[config.mk]
export PLATFORM = ihp-sg13g2
export DESIGN_NAME = data_memory
export DESIGN_NICKNAME = d
export VERILOG_FILES = /design/src/rtl/data_memory.sv
export SDC_FILE = /design/constraint.sdc
export NUM_CORES = 1
export LEC_CHECK = 0
export BUFFER_PORTS_ARGS = -buffer_cell sg13g2_buf_4
export CORE_MARGIN = 25
export CORE_UTILIZATION = 25
export CTS_BUF_LIST = sg13g2_buf_16
export DETAILED_ROUTE_END_ITERATION = 10
export GPL_TIMING_DRIVEN = 1
export SYNTH_ARGS = -nofsm -noshare
export SYNTH_HDL_FRONTEND = slang
export SYNTH_SLANG_ARGS = --single-unit
[constraint.sdc]
create_clock -name clk -period 1.9 [get_ports clk]
set_input_delay 0.38 -clock clk [delete_from_list [all_inputs] [get_ports clk]]
set_output_delay 0.38 -clock clk [all_outputs]
set_load 0.005 [all_outputs]
[src/rtl/data_memory.sv]
// Word-organised, byte-addressed data RAM for the memory stage of the 16-bit core.
// Synchronous writes, combinational gated reads, asynchronous clear of the whole array.
module data_memory #(
   parameter int DATA_WIDTH = 16,
   parameter int ADDR_WIDTH = 16,
   parameter int DEPTH      = 32
) (
   input  logic                  clk,
   input  logic                  rst_n,
   input  logic                  MEMORY_WRITE_ENABLE,
   input  logic                  MEMORY_READ_ENABLE,
   input  logic [ADDR_WIDTH-1:0] MEMORY_ACCESS_ADDR,
   input  logic [DATA_WIDTH-1:0] MEMORY_WRITE_DATA,
   output logic [DATA_WIDTH-1:0] MEMORY_READ_DATA
);

   localparam int                    IDX_W     = (DEPTH > 1) ? $clog2(DEPTH) : 1;
   localparam logic [ADDR_WIDTH-2:0] DEPTH_LIM = (ADDR_WIDTH-1)'(DEPTH);

   logic [DATA_WIDTH-1:0] mem [DEPTH];
   logic [ADDR_WIDTH-2:0] word_idx;
   logic [IDX_W-1:0]      mem_idx;
   logic                  in_range;
   logic                  unused_addr_lsb;

   // Byte address bit 0 is dropped: odd addresses alias the even word below.
   assign word_idx        = MEMORY_ACCESS_ADDR[ADDR_WIDTH-1:1];
   assign unused_addr_lsb = MEMORY_ACCESS_ADDR[0];
   assign in_range        = (word_idx < DEPTH_LIM);
   assign mem_idx         = word_idx[IDX_W-1:0];

   always_ff @(posedge clk or negedge rst_n) begin
      if (!rst_n) begin
         for (int i = 0; i < DEPTH; i++) begin
            mem[i] <= '0;
         end
      end else if (MEMORY_WRITE_ENABLE && in_range) begin
         mem[mem_idx] <= MEMORY_WRITE_DATA;
      end
   end

   // An enable that is not a solid 1 (including X/Z) falls through to zero.
   always_comb begin
      MEMORY_READ_DATA = '0;
      if (MEMORY_READ_ENABLE && in_range) begin
         MEMORY_READ_DATA = mem[mem_idx];
      end
   end

endmodule

==> key figures, run 1 <==
Timing
  – Relative slew slack: 0.8762
  – Fin crit period: 1971 ps
  – Final worst setup slack: -71.41 ps
  – Setup TNS: -380.3 ps
  – Least-Margin Pin Slew: 310.5 ps
  – Max-fanout violation count: 1
  – Final Hold Viols: 0
  – RSZ-0062 raised after global routing: yes
  – Fin crit share: 1.038
  – Fin. max-slew vios: 0
  – Worst-case hold slack: 264.7 ps
  – Max Clk Rate: 0.5073 GHz
  – Setup violators final: 13
  – Skew final: 0 ps

Clocking
  – Clock buffer depth: 3
  – Clk Latency, worst-skew pair: 320 ps
  – Clock Tree Root: buf_16
  – CTS tree: done
  – CTS buffer count: 81
  – Clk sinks: 512
  – Worst-path clk slew: 20 ps
  – Hold_buf cts: 0
  – H-Tree Depth: 4

Yosys
  – Synth top area share: 0.5340
  – Register area share after synthesis: 0.5340
  – Mean Syn Cell Area: 24.45 sq um
  – Count leader, synth: mux2_1
  – Yosys reg bits: 512
  – Synth Flop Type: dfrbpq_1
  – Cell count after synthesis: 1921
  – Synth Net Count: 1957
  – Post-synth top cells: 768 x mux2_1, 512 x dfrbpq_1, 224 x nand3_1
  – Dominant cells by area after synthesis: dfrbpq_1 53%, mux2_1 30%, nand3_1 4.3%
  – Area leader, netlist: dfrbpq_1
  – Synth Warn #: 1
  – Mapped Area: 0.04697 sq mm
  – Distinct cells, synth: 22

Die
  – Core area: 0.1866 sq mm
  – Tap Count: 0
  – Die height: 483.5 um
  – Cell Rows: 114
  – I/O Pins: 52
  – Initial core utilization: 0.2518
  – Die W: 483.5 um
  – Die area: 0.2337 sq mm

Final layout
  – Biggest regs: mem (512)
  – Max reg flops: 512
  – Area taken by multi-input logic gates: 0.01811 sq mm
  – Filler cell count: 11770
  – Top reg by flops: mem
  – Synth-to-Final Area Change: 16.90%
  – ANT cells: 0
  – Sequential Area: 0.02508 sq mm
  – Layout Nets: 2344
  – Share of layout cells above drive strength 1: 0.2099

Worst setup path
  – Number of buffers and inverters on the critical path: 6
  – Worst path max stage delay: 230 ps
  – Cell chain of the critical path: buf_4, nor2b_2, buf_8, buf_16, buf_1, nand3_1, nand4_1, nor4_2, buf_2, nor2_2, buf_4
  – Critical R2R Capture: mem[354]
  – Worst setup path endpoint: MEMORY_READ_DATA[7]
  – Crit path capture type: output pin
  – Stages on the worst setup path: 11
  – CP max stage cell: nor4_2
  – Arrival @ worst endpoint: 1590 ps
  – Worst reg-to-reg setup slack: 1470 ps
  – CP Max Fanout: 8
  – Critical path class: in -> out
  – CP startpoint: MEMORY_ACCESS_ADDR[2]
  – Data required, critical path: 1520 ps
  – R2R depth: 1
  – Reg2reg start: mem[354]
  – Most frequent CP cell: buf_4
  – CP startpoint kind: input pin
  – Top delay family on crit path: buffers and inverters

Drt
  – DRT Wirelength: 102700 um
  – Drc violations: 0
  – Via/cell ratio: 6.977
  – Number of DRC markers in iteration 0: 727
  – Final ANT Viol Nets: 0
  – DR WL/cell: 44.54 um
  – Vias: 16090
  – Drt pass-1 iters: 5

Global routing
  – Vias in the first global route: 17490
  – Grt total ovfl: 0
  – All-Layer GR Usage: 0.05594
  – Initial antenna violation count: 0
  – Largest net degree at the start of global routing: 17
  – First-pass GRT wire length: 147700 um

Pwr
  – Net Sw Frac: 0.1522
  – Sw Pwr: 3.824 mW
  – Share of power burned in registers: 0.581
  – Pwr dens: 457.5 mW/mm^2
  – Pwr Total: 25.12 mW
  – Clock power share: 0.377
  – Comb power frac: 0.042
  – Maximum vdd drop: 0.006498 V
  – P_leak: 8717 nW
  – Int Power: 21.29 mW

Outcome
  – Failing checks: max-fanout violations, negative setup slack
  – Status: finished, violations left

Placement
  – Hpwl dp: 75030 um
  – Gpl congestion: 0.4730
  – IO buf count: 50

Worst hold path
  – Hold Path Class: in -> reg

Run
  – Total of max-cap violations: 0
==> layer usage <==
metal / global-route usage / routed length [um] / vias up
Metal5: 0 / 88 / -
Metal3: 0.1021 / 51230 / 241
Metal2: 0.1229 / 49760 / 7760
Metal4: 0.0001584 / 1636 / 4
Metal1: - / - / 8083
==> per-stage QoR <==
stage	cell area [sq um]	instances	setup slack, ps	util
global placement	49920	2204	-408.0	0.2676
finish	54910	2306	-71.41	0.2943
CTS	54280	2295	-111.0	0.2909
floorplan	46970	1921	276.9	-
global route	54910	2306	-177.0	0.2943
detailed placement	49920	2204	-375.0	0.2676
==> how the worst min path moves through the flow <==
| stage | startpoint | endpoint | slack (ps) | depth (start not counted) |
|---|---|---|---|---|
| floorplan | mem[117] | mem[117] | 300 | 1 |
| global placement | mem[63] | mem[63] | 310 | 1 |
| detailed placement | mem[28] | mem[28] | 310 | 1 |
| CTS | MEMORY_WRITE_DATA[0] | mem[256] | 190 | 2 |
| global route | MEMORY_WRITE_DATA[0] | mem[256] | 190 | 2 |
| finish | MEMORY_WRITE_DATA[10] | mem[10] | 260 | 2 |
==> kinds of logic after synthesis <==
group | count (synthesis) | synth area share
and+or+nand+nor | 414 | 0.08409
DFF | 512 | 0.5340
buffers and inverters | 227 | 0.08532
muxes | 768 | 0.2966
==> cell type report <==
class	instances	share of cell area
multi-input combinational	1182	0.3298
timing repair buffer	531	0.1465
sequential	512	0.4568
clock buffer	81	0.06691
==> placed cells by master (no fill, tap or decap), drive strengths merged <==
cell,instances
nand2b,6
nor2b,6
and2,2
nand3,224
nor2,51
buf,612
and4,1
nand2,37
dfrbpq,512
or3,1
nand4,66
or2,1
mux2,768
nor4,19
==> timing repair <==
action / CTS / global route
resized for setup: 65 / 48
cloned: 0 / 0
setup endpoints to repair: 16 / 16
setup buffers: 13 / 12
pin swaps: 35 / 48
==> power groups by stage <==
stage	sequential, mW	clock (mW)	combinational, mW
after floorplan	14.7	0	0.404
after global placement	14.7	0	0.921
after detailed placement	14.7	0	0.926
after CTS	14.6	9.48	0.984
after global routing	14.6	9.88	1.11
final	14.6	9.47	1.05
Note: power is estimated with default switching activity, not from simulation.
==> run 2, diff against run 1 <==
==> constraint.sdc (replaced) <==
create_clock -name clk -period 2.34 [get_ports clk]
set_input_delay 0.468 -clock clk [delete_from_list [all_inputs] [get_ports clk]]
set_output_delay 0.468 -clock clk [all_outputs]
set_load 0.005 [all_outputs]
==> run 2 against run 1 <==
The run ends with max-fanout violations unresolved. Die area unchanged. Count of clock-buffer cells in the layout stayed put. First-iteration DRC count down 15%. Sequential cell count is the same. Hold slack better by 49 ps. Sequential power fell by 18%. Clock power down 19%. Sequential share of layout area up 3.0 points. Core utilization shrank 1.8 points. Combinational power fell by 34%. Largest cell class unchanged. Largest power group unchanged.
==> key figures, run 2 (synthesized netlist as in run 1, its figures left out) <==
Outcome
  – Failing checks: max-fanout violations
  – Status: finished, violations left

Drt
  – Wl on Metal2: 48140 um (-3.2%)
  – DR WL/cell: 44.63 um (+0.20%)
  – DRT Wirelength: 99620 um (-3.0%)
  – Drt pass-1 iters: 4 (-1)
  – Via/cell ratio: 6.959 (-0.26%)
  – Metal3 wire len: 50340 um (-1.7%)
  – Final ANT Viol Nets: 0 (unchanged)
  – Number of DRC markers in iteration 0: 616 (-15%)
  – Total length of routed Metal4 wires: 1132 um (-31%)
  – Drc violations: 0 (unchanged)
  – Vias: 15530 (-3.5%)

Final layout
  – Sequential Area: 0.02508 sq mm (unchanged)
  – Max reg flops: 512 (unchanged)
  – Commonest non-fill, non-tap cells in the layout: 768 x mux2_1, 512 x dfrbpq_1, 235 x buf_1, 224 x nand3_1, 102 x buf_2
  – Area taken by multi-input logic gates: 0.01798 sq mm (-0.75%)
  – Commonest non-fill, non-tap cell in the layout: mux2_1
  – Layout Nets: 2270 (-3.2%)
  – Finished Layout Cells: 2232 (-3.2%)
  – Synth-to-Final Area Change: 9.629%
  – Filler cell count: 11990 (+1.9%)
  – Design Area, Final: 0.05150 sq mm (-6.2%)
  – Share of layout cells above drive strength 1: 0.1604 (-0.04949)
  – ANT cells: 0 (unchanged)
  – Top reg by flops: mem
  – Biggest regs: mem (512)

Worst setup path
  – R2R depth: 1 (unchanged)
  – Worst reg-to-reg setup slack: 1910 ps (+440 ps)
  – Arrival @ worst endpoint: 1780 ps (+190 ps)
  – Crit path capture type: output pin
  – CP Max Fanout: 8 (unchanged)
  – Reg2reg start: mem[186]
  – Critical R2R Capture: mem[186]
  – CP startpoint kind: input pin
  – Critical path class: in -> out
  – Data required, critical path: 1870 ps (+350 ps)

Timing
  – Max-fanout violation count: 1 (unchanged)
  – Fin crit period: 2250 ps
  – Fin. max-slew vios: 0 (unchanged)
  – Final Hold Viols: 0 (unchanged)
  – Final worst setup slack: 89.59 ps (+161.0 ps)
  – RSZ-0062 raised after global routing: yes
  – Setup violators final: 0 (-13)
  – Setup TNS: 0 ps (+380.3 ps)
  – Fin crit share: 0.9617
  – Least-Margin Pin Slew: 319.9 ps (+9.410 ps)
  – Max Clk Rate: 0.4444 GHz
  – Skew final: 0 ps (unchanged)
  – Relative slew slack: 0.8724 (-0.003753)

Die
  – Die area: 0.2337 sq mm (unchanged)
  – Cell Rows: 114 (unchanged)
  – Die height: 483.5 um (unchanged)
  – Die W: 483.5 um (unchanged)
  – I/O Pins: 52 (unchanged)
  – Tap Count: 0 (unchanged)
  – Initial core utilization: 0.2518 (unchanged)
  – Core area: 0.1866 sq mm (unchanged)

Global routing
  – Largest net degree at the start of global routing: 17 (unchanged)
  – Grt total ovfl: 0 (unchanged)
  – Vias in the first global route: 17090 (-2.3%)
  – Initial antenna violation count: 0 (unchanged)
  – All-Layer GR Usage: 0.05402 (-0.001923)
  – First-pass GRT wire length: 142700 um (-3.4%)

Clocking
  – Clk Latency, worst-skew pair: 320 ps (about the same)
  – Clock buffer depth: 3 (unchanged)
  – Clock Tree Root: buf_16
  – Worst-path clk slew: 20 ps (about the same)
  – H-Tree Depth: 4 (unchanged)
  – Clk sinks: 512 (unchanged)
  – Hold_buf cts: 0 (unchanged)
  – CTS buffer count: 81 (unchanged)
  – CTS tree: done

Pwr
  – Maximum vdd drop: 0.005496 V (-15%)
  – Pwr dens: 391.8 mW/mm^2 (-14%)
  – P_leak: 8825 nW (+1.2%)

Run
  – Total of max-cap violations: 0 (unchanged)

Placement
  – Placement Cell Area: 0.04764 sq mm (-4.6%)
  – Hpwl dp: 73560 um (-2.0%)
  – IO buf count: 50 (unchanged)
  – Post-placement cell count: 2148 (-2.5%)
  – Post-Place Worst Slack: -85.66 ps (+289.4 ps)
  – Gpl congestion: 0.4774 (+0.93%)

Worst hold path
  – Worst Hold Path EP: mem[255]
  – Hold Crit Depth: 1 (-1)
  – Hold Path Class: reg -> reg
  – Hold path start: mem[255]
## run 2: changes by cell type in the layout (fill, tap and decap cells not counted), moves of 8 or more
cell	previous run	this run
buf_8	140	40
buf_2	68	102
buf_1	205	235
buf_16	111	82
buf_4	88	79
nor4_1	1	9
nor4_2	18	10
## run 2: worst max-delay path, cell delays in order
cell	delay [ps]
buf_8	80
buf_2	160
buf_4	170
mux2_1	190
nand3_1	70
nand4_1	190
nor4_2	230
buf_1	120
nor2_1	40
buf_4	80
## run 2: layout make-up
cell class / count / share of cell area
repair buffers: 457 / 0.09256
clock buffers: 81 / 0.07135
flip-flops and latches: 512 / 0.4871
multi-input cells: 1182 / 0.3490
## run 2: stage by stage
| stage | hold WS [ps] | util | total power, mW |
|---|---|---|---|
| finish | 313.8 | 0.2760 | 20.18 |
| global route | 285.5 | 0.2760 | 20.56 |
| CTS | 288.7 | 0.2754 | 20.20 |
| detailed placement | 309.1 | 0.2553 | 12.64 |
| global placement | 307.7 | 0.2553 | 12.63 |
| floorplan | 298.6 | - | 12.29 |
## run 2: power by group
group / total, mW / switching (mW) / internal (mW)
Clock: 7.63 / 2.59 / 5.03
Combinational: 0.691 / 0.422 / 0.268
Sequential: 11.9 / 0.00186 / 11.9
## run 2: worst max-delay path by stage
stage                          startpoint  depth (start not counted)             endpoint
finish              MEMORY_ACCESS_ADDR[1]                         10  MEMORY_READ_DATA[3]
global route        MEMORY_ACCESS_ADDR[1]                         11  MEMORY_READ_DATA[5]
CTS                 MEMORY_ACCESS_ADDR[1]                         10  MEMORY_READ_DATA[3]
detailed placement  MEMORY_ACCESS_ADDR[1]                         10  MEMORY_READ_DATA[3]
global placement    MEMORY_ACCESS_ADDR[1]                         10  MEMORY_READ_DATA[3]
floorplan           MEMORY_ACCESS_ADDR[1]                          9  MEMORY_READ_DATA[3]
## run 2: timing repair
item / CTS / global route
pin swaps: 0 / 5
gates resized for setup: 9 / 13
setup buffers: 0 / 3
endpoints found under the setup margin: 7 / 15
## run 2: metal layers
metal / global-route usage / part of all wire / vias to the layer above
Metal5: 0 / 0.000040 / -
Metal4: 0.0002817 / 0.011 / 2
Metal3: 0.09988 / 0.51 / 170
Metal2: 0.1170 / 0.48 / 7428
Metal1: - / - / 7932
==> run 3, diff against run 2 <==
--- a/config.mk
+++ b/config.mk
@@ -6,7 +6,7 @@
 export NUM_CORES = 1
 export LEC_CHECK = 0
 export BUFFER_PORTS_ARGS = -buffer_cell sg13g2_buf_4
-export CORE_MARGIN = 25
+export CORE_MARGIN = 20
 export CORE_UTILIZATION = 25
 export CTS_BUF_LIST = sg13g2_buf_16
 export DETAILED_ROUTE_END_ITERATION = 10
==> constraint.sdc (replaced) <==
create_clock -name clk -period 2.8 [get_ports clk]
set_input_delay 0.56 -clock clk [delete_from_list [all_inputs] [get_ports clk]]
set_output_delay 0.56 -clock clk [all_outputs]
set_load 0.005 [all_outputs]
==> run 3 against run 2 <==
The flow still finishes with violations (max-fanout violations). Sequential cell count did not move. Sequential share of layout area rose by 0.48 points. Die area down 4.1%. Critical endpoint is now MEMORY_READ_DATA[11].
==> key figures, run 3 (synthesized netlist as in run 1, its figures left out) <==
Final layout
  – Biggest regs: mem (512)
  – ANT cells: 0 (unchanged)
  – Commonest non-fill, non-tap cell in the layout: mux2_1
  – Filler cell count: 11980 (-0.12%)
  – Max reg flops: 512 (unchanged)
  – Top reg by flops: mem
  – Post-layout util: 0.2758 (about the same)
  – Share of layout cells above drive strength 1: 0.1329 (-0.02751)
  – Layout Nets: 2273 (+0.13%)
  – Synth-to-Final Area Change: 8.563%
  – Finished Layout Cells: 2235 (+0.13%)
  – Commonest non-fill, non-tap cells in the layout: 768 x mux2_1, 512 x dfrbpq_1, 294 x buf_1, 224 x nand3_1, 81 x buf_16

Drt
  – Final ANT Viol Nets: 0 (unchanged)
  – DR WL/cell: 43.84 um (-1.8%)
  – DRT Wirelength: 97980 um (-1.6%)
  – Total length of routed Metal4 wires: 1610 um (+42%)
  – Number of DRC markers in iteration 0: 674 (+9.4%)
  – Metal3 wire len: 49300 um (-2.1%)
  – Via/cell ratio: 7.030 (+1.0%)
  – Vias: 15710 (+1.2%)
  – Wl on Metal2: 47040 um (-2.3%)
  – Drt pass-1 iters: 4 (unchanged)
  – Drc violations: 0 (unchanged)

Worst setup path
  – Data required, critical path: 2240 ps (+370 ps)
  – CP Max Fanout: 8 (unchanged)
  – Cell chain of the critical path: buf_4, nor2b_1, buf_2, buf_1, buf_1, nand3_1, nand4_1, nor4_1, buf_1, nor2_1, buf_4
  – CP max stage cell: nor2b_1
  – Worst path max stage delay: 280 ps (+50 ps)
  – Critical path class: in -> out
  – CP startpoint kind: input pin
  – Most frequent CP cell: buf_1
  – Arrival @ worst endpoint: 2100 ps (+320 ps)
  – Crit path capture type: output pin

Timing
  – Worst-case hold slack: 313.4 ps (-0.4010 ps)
  – Least-Margin Pin Slew: 414.0 ps (+94.08 ps)
  – Setup violators final: 0 (unchanged)
  – Fin crit period: 2657 ps
  – Max-fanout violation count: 1 (unchanged)
  – Fin crit share: 0.9490
  – Relative slew slack: 0.8349 (-0.03752)
  – Skew final: 0 ps (unchanged)
  – RSZ-0062 raised after global routing: no
  – Max Clk Rate: 0.3763 GHz
  – Final Hold Viols: 0 (unchanged)
  – Setup TNS: 0 ps (unchanged)
  – Fin. max-slew vios: 0 (unchanged)

Placement
  – Hpwl dp: 72690 um (-1.2%)
  – Post-placement cell count: 2154 (+0.28%)
  – IO buf count: 50 (unchanged)
  – Gpl congestion: 0.4702 (-1.5%)

Global routing
  – All-Layer GR Usage: 0.05609 (+0.002069)
  – Grt total ovfl: 0 (unchanged)
  – First-pass GRT wire length: 141900 um (-0.52%)
  – Vias in the first global route: 17120 (+0.16%)
  – Largest net degree at the start of global routing: 17 (unchanged)
  – Initial antenna violation count: 0 (unchanged)

Clocking
  – Clock buffer depth: 3 (unchanged)
  – CTS tree: done
  – Worst-path clk slew: 20 ps (about the same)
  – Hold_buf cts: 0 (unchanged)
  – CTS buffer count: 81 (unchanged)
  – Clock Tree Root: buf_16
  – H-Tree Depth: 4 (unchanged)
  – Clk sinks: 512 (unchanged)
  – Clk Latency, worst-skew pair: 320 ps (about the same)

Die
  – Core area: 0.1849 sq mm (-0.88%)
  – Cell Rows: 113 (-0.88%)
  – Die area: 0.2242 sq mm (-4.1%)
  – Initial core utilization: 0.2540 (+0.002228)
  – Tap Count: 0 (unchanged)
  – Die height: 473.5 um (-2.1%)
  – Die W: 473.5 um (-2.1%)
  – I/O Pins: 52 (unchanged)

Outcome
  – Failing checks: max-fanout violations
  – Status: finished, violations left

Worst hold path
  – Hold Path Class: reg -> reg

Run
  – Total of max-cap violations: 0 (unchanged)

Pwr
  – P_leak: 8717 nW (-1.2%)
  – Maximum vdd drop: 0.003855 V (-30%)
  – Pwr dens: 330.6 mW/mm^2 (-16%)
  – Pwr Total: 16.86 mW (-16%)
run 3: final timing paths:
| check | from | to | slack, ps | depth (start not counted) |
|---|---|---|---|---|
| min reg2reg | mem[175] | mem[175] | 310 | 1 |
| max in group asynchronous | rst_n | mem[43] | 1460 | 5 |
| min | mem[175] | mem[175] | 310 | 1 |
| min in group asynchronous | rst_n | mem[413] | 570 | 2 |
| max | MEMORY_ACCESS_ADDR[4] | MEMORY_READ_DATA[11] | 140 | 11 |
| max reg2reg | mem[436] | mem[436] | 2370 | 1 |
run 3: metal layers:
| layer | track usage | share of wire | vias up |
|---|---|---|---|
| Metal1 | - | - | 7920 |
| Metal2 | 0.1230 | 0.48 | 7546 |
| Metal3 | 0.1027 | 0.50 | 245 |
| Metal4 | 0.00003709 | 0.016 | 2 |
| Metal5 | 0 | 0.00040 | - |
run 3: area by class of cell:
type / instances / area, sq um / share of cell area
timing repair buffer: 460 / 4313 / 0.08457
sequential: 512 / 25080 / 0.4918
multi-input combinational: 1182 / 17930 / 0.3515
clock buffer: 81 / 3674 / 0.07205
run 3: critical path: cells and delay by family:
| family | cells | cell delay, ps |
|---|---|---|
| simple gates | 5 | 580 |
| buf+inv | 6 | 940 |
run 3: per-stage QoR:
step | setup WS (ps) | instance area, sq um
after floorplan | 816.9 | 46970
after global placement | -117.5 | 47270
after detailed placement | -97.21 | 47270
after CTS | 73.28 | 50980
after global routing | 14.91 | 51000
final | 142.7 | 51000
run 3: power breakdown:
group	total, mW	switching [mW]	internal (mW)
logic	0.543	0.347	0.195
clock network	6.40	2.19	4.20
registers	9.91	0.00155	9.91
total	16.9	2.54	14.3
run 3: timing repair:
action,in CTS,in global routing
setup buffers,0,0
resized for setup,3,3
pin swaps,0,2
setup endpoints to repair,3,2
